`src/rtl/seq_mul_shift_add.sv`:
```
// seq_mul_shift_add: sequential shift-and-add multiplier with a fixed latency.
// One multiplier bit is consumed per clock in CALC, so a WIDTH x WIDTH product
// takes WIDTH CALC cycles regardless of operand values.
// Handshake: start (sampled in IDLE only), busy (registered, high in CALC),
// done (one-cycle pulse). The product register holds until the next completion.
// Optional build macro SEQ_MUL_SIGNED_EN adds a signed_mode input for
// two's complement operands. Without it the unit is unsigned only.
module seq_mul_shift_add #(
  parameter int unsigned WIDTH = 16
) (
  input  logic                 clk,
  input  logic                 rst_n,
  input  logic                 start,
`ifdef SEQ_MUL_SIGNED_EN
  input  logic                 signed_mode,
`endif
  input  logic [WIDTH-1:0]     a_in,
  input  logic [WIDTH-1:0]     b_in,
  output logic                 busy,
  output logic                 done,
  output logic [2*WIDTH-1:0]   product
);

  localparam int unsigned PW   = 2 * WIDTH;
  // One extra bit so the count never wraps before reaching WIDTH-1.
  localparam int unsigned CntW = $clog2(WIDTH) + 1;

  typedef enum logic [1:0] {
    StIdle = 2'd0,
    StCalc = 2'd1,
    StDone = 2'd2
  } state_e;

  state_e          state_q, state_d;
  logic [PW-1:0]    mcand_q, mcand_d;
  logic [WIDTH-1:0] mplier_q, mplier_d;
  logic [PW-1:0]    acc_q, acc_d;
  logic [CntW-1:0]  cnt_q, cnt_d;
  logic [PW-1:0]    product_q, product_d;
  logic             busy_q, busy_d;
  logic             done_q, done_d;

  logic             accept;
  logic             last_step;
  logic [WIDTH-1:0] a_mag;
  logic [WIDTH-1:0] b_mag;
  logic [PW-1:0]    acc_sum;
  logic [PW-1:0]    result;

  assign accept    = (state_q == StIdle) && start;
  assign last_step = (state_q == StCalc) && (cnt_q == CntW'(WIDTH - 1));

  // Partial-product accumulate for the current multiplier bit.
  assign acc_sum = acc_q + (mplier_q[0] ? mcand_q : '0);

`ifdef SEQ_MUL_SIGNED_EN
  logic sign_q, sign_d;
  logic sign_in;

  // Operand magnitudes and result sign. The most negative value maps to
  // 2^(WIDTH-1), which is still representable as an unsigned WIDTH-bit value.
  always_comb begin
    a_mag   = a_in;
    b_mag   = b_in;
    sign_in = 1'b0;
    if (signed_mode) begin
      if (a_in[WIDTH-1]) a_mag = -a_in;
      if (b_in[WIDTH-1]) b_mag = -b_in;
      sign_in = a_in[WIDTH-1] ^ b_in[WIDTH-1];
    end
  end

  // Sign of the operation in flight, captured with the operands.
  always_comb begin
    sign_d = sign_q;
    if (accept) sign_d = sign_in;
  end

  // Sign register.
  always_ff @(posedge clk or negedge rst_n) begin
    if (!rst_n) begin
      sign_q <= 1'b0;
    end else begin
      sign_q <= sign_d;
    end
  end

  assign result = sign_q ? -acc_sum : acc_sum;
`else
  assign a_mag  = a_in;
  assign b_mag  = b_in;
  assign result = acc_sum;
`endif

  // State register.
  always_ff @(posedge clk or negedge rst_n) begin
    if (!rst_n) begin
      state_q <= StIdle;
    end else begin
      state_q <= state_d;
    end
  end

  // Next-state logic; any unused encoding falls back to IDLE.
  always_comb begin
    state_d = StIdle;
    case (state_q)
      StIdle:  state_d = start ? StCalc : StIdle;
      StCalc:  state_d = last_step ? StDone : StCalc;
      StDone:  state_d = StIdle;
      default: state_d = StIdle;
    endcase
  end

  // Registered handshake outputs, derived from the state being entered.
  always_comb begin
    busy_d = (state_d == StCalc);
    done_d = (state_d == StDone);
  end

  // Datapath next-state: capture in IDLE, shift-and-add in CALC.
  always_comb begin
    mcand_d   = mcand_q;
    mplier_d  = mplier_q;
    acc_d     = acc_q;
    cnt_d     = cnt_q;
    product_d = product_q;
    case (state_q)
      StIdle: begin
        if (start) begin
          mcand_d  = PW'(a_mag);
          mplier_d = b_mag;
          acc_d    = '0;
          cnt_d    = '0;
        end
      end
      StCalc: begin
        acc_d    = acc_sum;
        mcand_d  = mcand_q << 1;
        mplier_d = mplier_q >> 1;
        cnt_d    = cnt_q + CntW'(1);
        // Final edge: publish the sum including this cycle's partial product.
        if (last_step) product_d = result;
      end
      default: ;
    endcase
  end

  // Datapath and output registers; reset abandons any operation in flight.
  always_ff @(posedge clk or negedge rst_n) begin
    if (!rst_n) begin
      mcand_q   <= '0;
      mplier_q  <= '0;
      acc_q     <= '0;
      cnt_q     <= '0;
      product_q <= '0;
      busy_q    <= 1'b0;
      done_q    <= 1'b0;
    end else begin
      mcand_q   <= mcand_d;
      mplier_q  <= mplier_d;
      acc_q     <= acc_d;
      cnt_q     <= cnt_d;
      product_q <= product_d;
      busy_q    <= busy_d;
      done_q    <= done_d;
    end
  end

  assign busy    = busy_q;
  assign done    = done_q;
  assign product = product_q;

endmodule

```
`config.mk`:
```
export PLATFORM = asap7
export DESIGN_NAME = seq_mul_shift_add
export DESIGN_NICKNAME = d
export VERILOG_FILES = /design/src/rtl/seq_mul_shift_add.sv
export SDC_FILE = /design/constraint.sdc
export NUM_CORES = 1
export LEC_CHECK = 0
export BUFFER_PORTS_ARGS = -buffer_cell BUFx2_ASAP7_75t_R
export CORE_AREA = 1.5 1.5 21.6 21.8
export CORNER = TC
export CTS_CLUSTER_SIZE = 10
export DETAILED_ROUTE_END_ITERATION = 12
export DIE_AREA = 0 0 23.1 23.3
export PLACE_DENSITY = 0.62
export REMOVE_ABC_BUFFERS = 1
export SLEW_MARGIN = 20
export SYNTH_ARGS = -nofsm -noshare
export SYNTH_HDL_FRONTEND = slang
export SYNTH_SLANG_ARGS = --single-unit
```
`constraint.sdc`:
```
# times in ps, capacitances in fF
create_clock -name clk -period 831 [get_ports clk]
set_clock_uncertainty 10 [all_clocks]
set_input_delay 166.2 -clock clk [delete_from_list [all_inputs] [get_ports clk]]
set_output_delay 166.2 -clock clk [all_outputs]
set_load 2 [all_outputs]
```
# [Yosys cells after proc, flatten, opt, wreduce, memory -nomap -nowiden]
# Cells that the tools add are included.
[word_totals] wordCells=32 inputBits=35 ff_bits=121 output_inout_bits=34
[classes] n_eq_ne=5 reduce_logical=5 n_addsub=2 n_mux=12
[ops] op="one-hot mux 32 bit (2 select lines)" count=2
[ops] op="2-to-1 mux 32 bit" count=3
[ops] op="adder 32 bit" count=1
[ops] op="one-hot mux 16 bit (2 select lines)" count=1
[ops] op="2-to-1 mux 16 bit" count=1
[ops] op="one-hot mux 5 bit (2 select lines)" count=1
[ops] op="adder 5 x 1 -> 5 bit, second input constant" count=1
[ops] op="equality test 5 x 4 -> 1 bit, second input constant" count=1
[ops] op="2-to-1 mux 5 bit" count=1
[ops] op="equality test 2 x 1 -> 1 bit, second input constant" count=2
[ops] op="one-hot mux 2 bit (2 select lines)" count=1
[ops] op="AND reduction 2 bit" count=2
[ops] op="equality test 2 bit, second input constant" count=1
[ops] op="zero test 2 bit" count=1
[ops] op="2-to-1 mux 2 bit" count=1
[ops] op="inequality test 2 bit, second input constant" count=1
[ops] op="nonzero test 2 bit" count=1
[ops] op="logical AND 1 bit" count=1
[ops] op="2-to-1 mux 1 bit" count=1

# [Longest topological paths before layout]
# Gate-level depths: netlist of run 1.
[depth] ltp_word=5 mapped_depth=17 depth_no_buf=11

# [Worst setup path before layout of run 1]
# OpenSTA, ideal clock, no wires.
[synth_path] path_kind="reg-to-reg" startpoint="reg mplier_q[0]" endpoint="reg product_q[30] (netlist: product[30])" n_path_buf=6 slack_ps=205.6 t_required_ps=812.5 arrival_time_ps=606.9 stages_incl_launch_ff=18 setup_time_ps=8.5 synth_period_minus_slack_ps=625.4 cell_sequence="DFFASRHQNx1 -> BUFx12f -> BUFx3 -> BUFx6f -> BUFx2 -> BUFx4f -> OR3x1 -> FAx1 -> INVx2 -> OR3x1 -> AO32x1 -> AO32x1 -> OA211x2 -> BUFx6f -> OA21x2 -> OA211x2 -> OR3x1 -> OA211x2"
[synth_via] elab_chain_cells=2
[synth_rtl] element="start, declared" line="36" source="logic [WIDTH-1:0] mplier_q, mplier_d;"
[synth_rtl] element="start signal, assigned" line="161" source="mplier_q <= mplier_d;"
[synth_rtl] element="2-to-1 mux 32 bit" line="54" source="assign acc_sum = acc_q + (mplier_q[0] ? mcand_q : '0);"
[synth_rtl] element="adder 32 bit" line="54"
[synth_rtl] element="end signal, assigned" line="164" source="product_q <= product_d;"
[synth_rtl] element="end, declared" line="39" source="logic [PW-1:0] product_q, product_d;"
# No other way between the ends.
# A chain may end at the register's enable or synchronous reset.

# [Final worst setup path of run 1]
# Ends and elaborated chain as after synthesis.

==> reports/results.ini, run 1 <==
[status]
outcome=completed

[clock_network]
h-tree-depth=4
tritoncts=done
clk_path_buf_depth=2
clk_pin_slew_ps=16
post_cts_resized=0
insertion_delay_ps=88
cts_inserted_buffers=17
holdBufCountCts=0
clock-root-buffer=BUFx4
cts_setup_buffers=0
clock_sink_count=119

[timing]
fmax_mhz=1800
min_period_over_period_pct=67.0
rsz0062_at_grt=false
worst_slew_pin_slew_ps=261
slew_viol_final=0
relSlewSlack_pct=18.4
layout_min_cycle_time_ps=557
setup_viol=0
hold_viol_final=0
holdWs_ps=46.3

[route]
via_per_inst=7.58
drc=0
dr.pass1.iters=3
routedWlPerCell_microns=2.35
dr_total_vias=9904
drt_iter0_drc=248
wirelength_microns=3080
m3_length_microns=1540
m2Wirelength_microns=1260
wl_m4_microns=212
antenna_left=0

[logic_synthesis]
yosys_warnings=1
syn_area_sq_um=139
synth_top_area_share_pct=32.5
synthArstFlopShare_pct=100
synth_comb_area_leader=compound AO/OA/AOI/OAI gates
avgSynthCellArea_sq_um=0.135
synth_common_cells=119 x DFFASRHQNx1, 96 x INVx1, 83 x AO21x1
syn_inst=1027
synth-simple-area-share_pct=18.4
yosysMostFrequentCell=DFFASRHQNx1
yosys.area_share.adder_pct=1.86
ys_seq_area_share_pct=32.5
synth_top_cells_by_area=DFFASRHQNx1 33%, XNOR2x2 5.9%, AO21x1 5.2%
ys.flop_type=DFFASRHQNx1
synth_xor_area_share_pct=9.60
yosysTopAreaCell=DFFASRHQNx1
ys_seq_elements=119
synth_compound_area_share_pct=28.5
yosys.cell_types.count=47

[final_layout]
design_area_sq_um=151
diodes=0
fill_cells=1973
nets=1183
area_delta_synth_final_pct=9.14
drive_above_1_share_pct=34.2

[grt]
grt_max_degree=83
overflow=0
grt_pass1_wl_microns=4790
grt_util_all_layers_pct=6.96
first_global_vias=8910

[power_and_ir_drop]
switching_share_pct=42.2
combPwrFrac_pct=62.1
p_leak_nw=106
intPower_mw=0.932
power.switching_mw=0.681
p_clk_share_pct=11.8
pwr-share-seq_pct=26.1
power_density_mw_per_mm2=10700
vdd_drop_max_mv=2.48

[min_path]
worstHoldStart=mplier_q[6]$_DFFE_PN0P_
hold_class=reg2reg

[critical_path]
worst_ep_required_time_ps=898
timing.rr.start=mplier_q[0]$_DFFE_PN0P_
startpoint=mplier_q[0]$_DFFE_PN0P_
start_kind=flop
critical_path_class=reg2reg
worst-path-max-fanout=43
cp-end-kind=flop
cp.arrival_ps=624

[floorplan]
die_w_microns=23.1
fp.coreArea_sq_um=401
pin_count=69
die_area_sq_um=538
die_h_microns=23.3
initial_core_util_pct=34.5
rows=74

[flow_run]
cap_violations=0

[placed_design]
gp_congestion=0.545
dp_hpwl_microns=2130
place_area_sq_um=146
port_buffers=68

==> final timing paths <==
check                                                to  slack (ps)  cells after the start
worst max-delay path            product[30]$_DFFE_PN0P_         274                     12
worst min-delay path            mplier_q[6]$_DFFE_PN0P_          46                      1
worst max register to register  product[30]$_DFFE_PN0P_         274                     12
worst min register to register  mplier_q[6]$_DFFE_PN0P_          46                      1
max in group asynchronous       mcand_q[12]$_DFFE_PN0P_         578                      2
min in group asynchronous       product[27]$_DFFE_PN0P_          83                      1
==> sequential cells by signal, indices dropped and copies added (netlist names) <==
signal	count
acc_q	32
cnt_q	5
done	1
mcand_q	32
mplier_q	16
product	32
state_q	1
==> critical path: stages (launching register included) <==
cell	delay (ps)
DFFASRHQNx1	61
BUFx3	55
OR3x1	53
FAx1	32
INVx2	20
OR3x1	38
AO32x1	36
AO32x1	39
OA211x2	48
OA21x2	29
OA211x2	40
OR3x1	32
OA211x2	37
==> logic make-up (layout without fill, tap and decap cells) <==
logic type	Yosys count	after routing
AO/OA/AOI/OAI	334	334
XOR/XNOR	83	83
adder cells (fa/ha/maj)	19	19
buffers and inverters	193	206
flip-flops	119	119
other	1	119
AND/OR/NAND/NOR	278	278
==> layer usage <==
layer,global-route usage (%),share of wire [%]
M7,0,0
M6,0,0
M5,1.47,1.9
M4,1.82,6.9
M3,14.1,50
M2,16.4,41
==> per-stage QoR <==
| step | power, mW | std cells | setup WS, ps | TNS, ps | util, % |
|---|---|---|---|---|---|
| 6_report | 1.61 | 1306 | 274 | 0 | 37.7 |
| 5_1_grt | 1.68 | 1306 | 261 | 0 | 37.7 |
| 4_1_cts | 1.62 | 1304 | 279 | 0 | 37.6 |
| 3_5_place_dp | 1.42 | 1274 | 284 | 0 | 36.3 |
| 3_3_place_gp | 1.41 | 1274 | 291 | 0 | 36.3 |
| 2_1_floorplan | 1.29 | 1050 | -53.5 | -1170 | - |
==> final cells by class <==
cell class | instances | area [sq um] | share of cell area [%]
clock buffer | 25 | 4.78 | 3.16
clock inverter | 5 | 0.394 | 0.260
inverter | 98 | 4.33 | 2.86
multi-input combinational | 714 | 80.9 | 53.5
sequential | 119 | 45.1 | 29.8
tap | 148 | 4.32 | 2.85
tie | 119 | 5.21 | 3.44
timing repair buffer | 78 | 6.25 | 4.13
==> power by group through the flow <==
stage          registers [mW]  logic [mW]  clock network [mW]
2_1_floorplan           0.428       0.866                   0
3_3_place_gp            0.423       0.991                   0
3_5_place_dp            0.424       0.998                   0
4_1_cts                 0.421        1.00               0.194
5_1_grt                 0.429        1.05               0.200
6_report                0.421        1.00               0.191
==> placed cells by master, fill, tap and decap left out, drive strengths merged <==
master / synthesis / final
MAJ: 18 / 18
AOI21: 31 / 31
DFFASRHQN: 119 / 119
OA211: 35 / 35
OA21: 40 / 40
INV: 98 / 103
OR5: 1 / 1
OA22: 5 / 5
OA31: 4 / 4
NAND3: 8 / 8
AND5: 1 / 1
OR2: 30 / 30
BUF: 95 / 103
XNOR2: 51 / 51
NOR2: 46 / 46
TIEHI: 1 / 119
NAND2: 50 / 50
OR3: 33 / 33
AO31: 7 / 7
AND2: 59 / 59
OAI21: 24 / 24
AO21: 83 / 83
AO22: 12 / 12
XOR2: 32 / 32
FA: 1 / 1
OAI22: 30 / 30
AOI211: 5 / 5
AO32: 35 / 35
AND3: 37 / 37
AND4: 4 / 4
NOR3: 4 / 4
AOI22: 17 / 17
OR4: 5 / 5
AO221: 4 / 4
AO211: 2 / 2
No activity file was read; power rests on OpenSTA's default activity.
==> inputs of run 2 (changes only) <==
--- a/config.mk
+++ b/config.mk
@@ -11,7 +11,7 @@
 export CTS_CLUSTER_SIZE = 10
 export DETAILED_ROUTE_END_ITERATION = 12
 export DIE_AREA = 0 0 23.1 23.3
-export PLACE_DENSITY = 0.62
+export PLACE_DENSITY = 0.64
 export REMOVE_ABC_BUFFERS = 1
 export SLEW_MARGIN = 20
 export SYNTH_ARGS = -nofsm -noshare
==> constraint.sdc (replaced) <==
# times in ps, capacitances in fF
create_clock -name clk -period 470 [get_ports clk]
set_clock_uncertainty 10 [all_clocks]
set_input_delay 94 -clock clk [delete_from_list [all_inputs] [get_ports clk]]
set_output_delay 94 -clock clk [all_outputs]
set_load 2 [all_outputs]
==> run 2 against run 1 <==
  * Core utilization grew 1.1 points
  * Power up 83%
  * Critical path depth unchanged
  * Clock-buffer cell count shrank 2
  * Worst hold slack worse by 32 ps
  * Global-route usage grew 0.21 points
  * Combinational power increased by 91%
  * Die area stayed put
  * First-iteration DRC count grew 8.5%
  * Clock power grew 74%
  * Via count rose by 4.0%
  * Routed wire length rose by 3.3%
  * Critical endpoint unchanged
==> reports/results.ini, run 2 (synthesis results as in run 1) <==
[floorplan]
fp.coreArea_sq_um=401
rows=74
die_area_sq_um=538
pin_count=69
die_h_microns=23.3
initial_core_util_pct=34.5
die_w_microns=23.1

[critical_path]
critical_path_class=reg2reg
worst-path-max-fanout=5
start_kind=flop
cp-end-kind=flop
worst_ep_required_time_ps=538
cp.arrival_ps=532

[final_layout]
area_delta_synth_final_pct=12.4
utilization_pct=38.8
multiInputGateArea_sq_um=80.9
register_area_sq_um=45.1
drive_above_1_share_pct=37.2
nets=1234
design_area_sq_um=156
diodes=0
fill_cells=1952
final_cell_mix=119 x DFFASRHQNx1, 119 x TIEHIx1, 94 x INVx1

[status]
outcome=completed

[route]
routedWlPerCell_microns=2.34
drc=0
via_per_inst=7.58
wirelength_microns=3180
dr.pass1.iters=4
dr_total_vias=10300
drt_iter0_drc=269
antenna_left=0

[timing]
hold_viol_final=0
tns_ps=0
layout_min_cycle_time_ps=464
holdWs_ps=14.0
setup_viol=0
relSlewSlack_pct=48.3
worst_slew_pin_slew_ps=165
rsz0062_at_grt=true
min_period_over_period_pct=98.8
fmax_mhz=2150
slew_viol_final=0

[clock_network]
clock_sink_count=119
insertion_delay_ps=86
holdBufCountCts=0
clock-root-buffer=BUFx4
clk_path_buf_depth=2
h-tree-depth=4
clk_pin_slew_ps=17
tritoncts=done
cts_inserted_buffers=17

[grt]
first_global_vias=9010
grt_util_all_layers_pct=7.17
grt_max_degree=74
grt_pass1_wl_microns=4930
overflow=0

[placed_design]
port_buffers=68
dp_hpwl_microns=2290
gp_congestion=0.569
place_area_sq_um=150

[min_path]
hold_class=in2async

[flow_run]
cap_violations=0

[power_and_ir_drop]
vdd_drop_max_mv=5.03
power_density_mw_per_mm2=18900
p_leak_nw=113

run 2: cell types whose count changed in the layout (fill, tap and decap cells not counted), sizes merged:
cell | before | now
BUF | 103 | 152
INV | 103 | 107
run 2: cell type report:
| cell class | count | area share (%) |
|---|---|---|
| clock inverter | 9 | 0.505 |
| timing repair buffer | 129 | 6.99 |
| sequential | 119 | 28.9 |
| inverter | 98 | 2.79 |
| tap | 148 | 2.77 |
| clock buffer | 23 | 2.74 |
| multi-input combinational | 714 | 51.9 |
| tie | 119 | 3.34 |
run 2: power breakdown:
part / internal (mW) / switching, mW
clock network: 0.194 / 0.140
logic: 0.991 / 0.919
registers: 0.514 / 0.187
run 2: timing repair:
| item | CTS | global route |
|---|---|---|
| setup buffers | 0 | 3 |
| gates resized for setup | 0 | 4 |
| setup endpoints to repair | 0 | 18 |
run 2: stage by stage:
step / total power [mW] / std cells / setup WS [ps]
after floorplan: 2.29 / 1050 / -415
after global placement: 2.59 / 1324 / 11.9
after detailed placement: 2.60 / 1324 / 8.83
after CTS: 2.94 / 1356 / 3.76
after global routing: 3.06 / 1359 / -9.71
final: 2.94 / 1359 / 5.53
run 2: routing by layer:
metal  wire length (microns)  up-vias  GRT usage [%]  part of all wire [%]
M4                       298       56           2.17                   9.4
M6                         0        0              0                     0
M5                        41        0           1.15                   1.3
M2                      1280     5865           17.3                    40
M7                         0        -              0                     0
M3                      1560      610           14.2                    49
M1                         -     3772              -                     -
run 2: worst paths after layout:
path                                         start                  endpoint  slack [ps]  cells after the start
max reg2reg                mplier_q[0]$_DFFE_PN0P_   product[30]$_DFFE_PN0P_           6                     12
min in group clk                          b_in[15]  mplier_q[15]$_DFFE_PN0P_          21                      2
min                                          rst_n     acc_q[29]$_DFFE_PN0P_          14                      1
max in group asynchronous                    rst_n      acc_q[3]$_DFFE_PN0P_         322                      2
min reg2reg                mplier_q[1]$_DFFE_PN0P_   mplier_q[1]$_DFFE_PN0P_          46                      1
max                        mplier_q[0]$_DFFE_PN0P_   product[30]$_DFFE_PN0P_           6                     12
run 2: worst max-delay path, cell delays in order (launching register included):
cell,delay [ps]
DFFASRHQNx1,61
BUFx3,28
OR2x2,26
FAx1,25
INVx2,19
OR3x1,37
AO32x1,35
AO32x1,36
OA211x2,43
OA21x2,28
OA211x2,39
OR3x1,31
OA211x2,37
==> inputs of run 3 (changes only) <==
--- a/config.mk
+++ b/config.mk
@@ -5,13 +5,14 @@
 export SDC_FILE = /design/constraint.sdc
 export NUM_CORES = 1
 export LEC_CHECK = 0
+export ABC_AREA = 1
 export BUFFER_PORTS_ARGS = -buffer_cell BUFx2_ASAP7_75t_R
-export CORE_AREA = 1.5 1.5 21.6 21.8
+export CORE_AREA = 1.5 1.5 21.2 21.4
 export CORNER = TC
 export CTS_CLUSTER_SIZE = 10
 export DETAILED_ROUTE_END_ITERATION = 12
-export DIE_AREA = 0 0 23.1 23.3
-export PLACE_DENSITY = 0.64
+export DIE_AREA = 0 0 22.7 22.9
+export PLACE_DENSITY = 0.65
 export REMOVE_ABC_BUFFERS = 1
 export SLEW_MARGIN = 20
 export SYNTH_ARGS = -nofsm -noshare
==> run 3 against run 2 <==
  * Non-clock buffer count fell by 49
  * First-iteration DRC count fell by 25%
  * Area after synthesis fell by 3.2%
  * Die area fell by 3.4%
==> reports/results.ini, run 3 <==
[status]
outcome=completed

[logic_synthesis]
synth_top_area_share_pct=33.6
yosysTopAreaCell=DFFASRHQNx1
ys_seq_area_share_pct=33.6
syn_inst=1027
syn_area_sq_um=134
avgSynthCellArea_sq_um=0.131
synth_common_cells=181 x INVx1, 119 x DFFASRHQNx1, 104 x NAND2x1, 104 x NOR2x1, 94 x AOI21x1
ys.flop_type=DFFASRHQNx1
synthArstFlopShare_pct=100
synth_top_cells_by_area=DFFASRHQNx1 34%, AOI21x1 8.2%, XOR2x2 7.8%
yosys_warnings=1
ys_seq_elements=119
yosysMostFrequentCell=INVx1
yosys.cell_types.count=30

[grt]
m3_usage_pct=13.6
grt_util_all_layers_pct=6.69
busiest_layer=M2
overflow=0
use_m4_pct=2.45
use_m2_pct=15.2
grt_max_degree=120
first_global_vias=8507
grt_pass1_wl_microns=4470

[timing]
min_period_over_period_pct=88.9
relSlewSlack_pct=36.1
layout_min_cycle_time_ps=418
slew_viol_final=0
layout_setup_ws_ps=52.4
worst_slew_pin_slew_ps=204
hold_viol_final=0
fmax_mhz=2390
tns_ps=0
rsz0062_at_grt=false
setup_viol=0

[clock_network]
clk_path_buf_depth=2
h-tree-depth=4
insertion_delay_ps=88
tritoncts=done
clock_sink_count=119
clock-root-buffer=BUFx4
clk_pin_slew_ps=15
post_cts_resized=0
holdBufCountCts=0
cts_inserted_buffers=17
cts_setup_buffers=0

[power_and_ir_drop]
p_total_mw=2.10
p_clk_share_pct=15.4
p_leak_nw=106
pwr-share-seq_pct=25.9
intPower_mw=1.13
power_density_mw_per_mm2=13800
switching_share_pct=46.1
combPwrFrac_pct=58.7
vdd_drop_max_mv=3.58
power.switching_mw=0.969

[min_path]
hold_class=in2async

[floorplan]
initial_core_util_pct=34.6
pin_count=69
die_w_microns=22.7
rows=73
die_area_sq_um=520
die_h_microns=22.9
fp.coreArea_sq_um=387

[final_layout]
drive_above_1_share_pct=22.6
diodes=0
final_cell_mix=180 x INVx1, 119 x DFFASRHQNx1, 119 x TIEHIx1
nets=1243
utilization_pct=39.2
area_delta_synth_final_pct=13.3
layout.cells.most_common=INVx1

[placed_design]
place_ws_ps=52.6
gp_congestion=0.586
port_buffers=68
dp_hpwl_microns=2180

[critical_path]
r2r_cells=11
worst-path-max-fanout=13
cp.arrival_ps=471
timing.rr.start=mplier_q[0]$_DFFE_PN0P_
worst_ep_required_time_ps=523
r2r-end=acc_q[27]$_DFFE_PN0P_
start_kind=flop
cp-end-kind=flop
reg2reg_slack_ps=52
critical_path_class=reg2reg

[route]
wl_m4_microns=228
m2Wirelength_microns=1100
dr_total_vias=9148
drt_iter0_drc=202
drc=0
wirelength_microns=2790
via_per_inst=6.70
antenna_left=0
routedWlPerCell_microns=2.04
dr.pass1.iters=3
m3_length_microns=1410

[flow_run]
cap_violations=0

[run 3: changes by cell type after synthesis, moves of 50 or more]
cell     change
NOR2x1      +59
XNOR2x2     -50
OAI21x1     +56
INVx1       +85
AOI21x1     +63
NAND2x1     +54
[run 3: logic make-up after synthesis]
logic type                 synth area share (%)
AOI/OAI and AO/OA                          25.8
xor gates and xnor gates                   8.15
adders and majority gates                 0.152
buffers and inverters                      8.74
DFF                                        33.6
other                                    0.0326
and+or+nand+nor                            23.5
[run 3: final cells by class]
type	instances	area [sq um]
inverter	189	8.40
clock inverter	12	1.15
fill	1940	235
tie	119	5.21
clock buffer	20	3.82
multi-input combinational	681	77.3
timing repair buffer	80	6.72
sequential	119	45.1
tap	146	4.26
[run 3: worst max-delay path by stage]
| stage | depth (start not counted) | slack (ps) | from | endpoint |
|---|---|---|---|---|
| detailed placement | 12 | 53 | mplier_q[0]$_DFFE_PN0P_ | acc_q[31]$_DFFE_PN0P_ |
| global route | 12 | 36 | mplier_q[0]$_DFFE_PN0P_ | acc_q[31]$_DFFE_PN0P_ |
| floorplan | 6 | -281 | done$_DFF_PN0_ | mplier_q[0]$_DFFE_PN0P_ |
| global placement | 11 | 58 | mplier_q[0]$_DFFE_PN0P_ | product[25]$_DFFE_PN0P_ |
| CTS | 12 | 53 | mplier_q[0]$_DFFE_PN0P_ | acc_q[31]$_DFFE_PN0P_ |
| finish | 11 | 52 | mplier_q[0]$_DFFE_PN0P_ | acc_q[27]$_DFFE_PN0P_ |
[run 3: power groups by stage]
stage	combinational (mW)	sequential, mW	clock (mW)
final	1.23	0.544	0.324
after floorplan	1.04	0.568	0
after CTS	1.24	0.545	0.328
after detailed placement	1.24	0.549	0
after global routing	1.30	0.552	0.338
after global placement	1.23	0.549	0
[run 3: per-layer routing]
layer / vias to the layer above / part of all wire, %
M3: 408 / 51
M2: 5138 / 39
M4: 59 / 8.2
M7: - / 0
M5: 0 / 1.8
M1: 3543 / -
M6: 0 / 0
[run 3: worst max-delay path: stages (launching register included)]
cell and delay [ps]:
DFFASRHQNx1 70, BUFx3 49, NOR2x1 41, XOR2x2 54, NOR2x2 25, NAND2x2 29
NOR2x2 19, NAND2x1 21, AOI21x1 16, OAI21x1 17, NAND2x1 16, OAI21x1 14
[run 3: through the flow]
stage / area, sq um / hold WS (ps) / std cells
CTS: 152 / 14.4 / 1365
floorplan: 136 / 46.6 / 1108
finish: 152 / 8.64 / 1366
global route: 152 / 5.23 / 1366
global placement: 147 / 48.3 / 1333
detailed placement: 147 / 49.3 / 1333
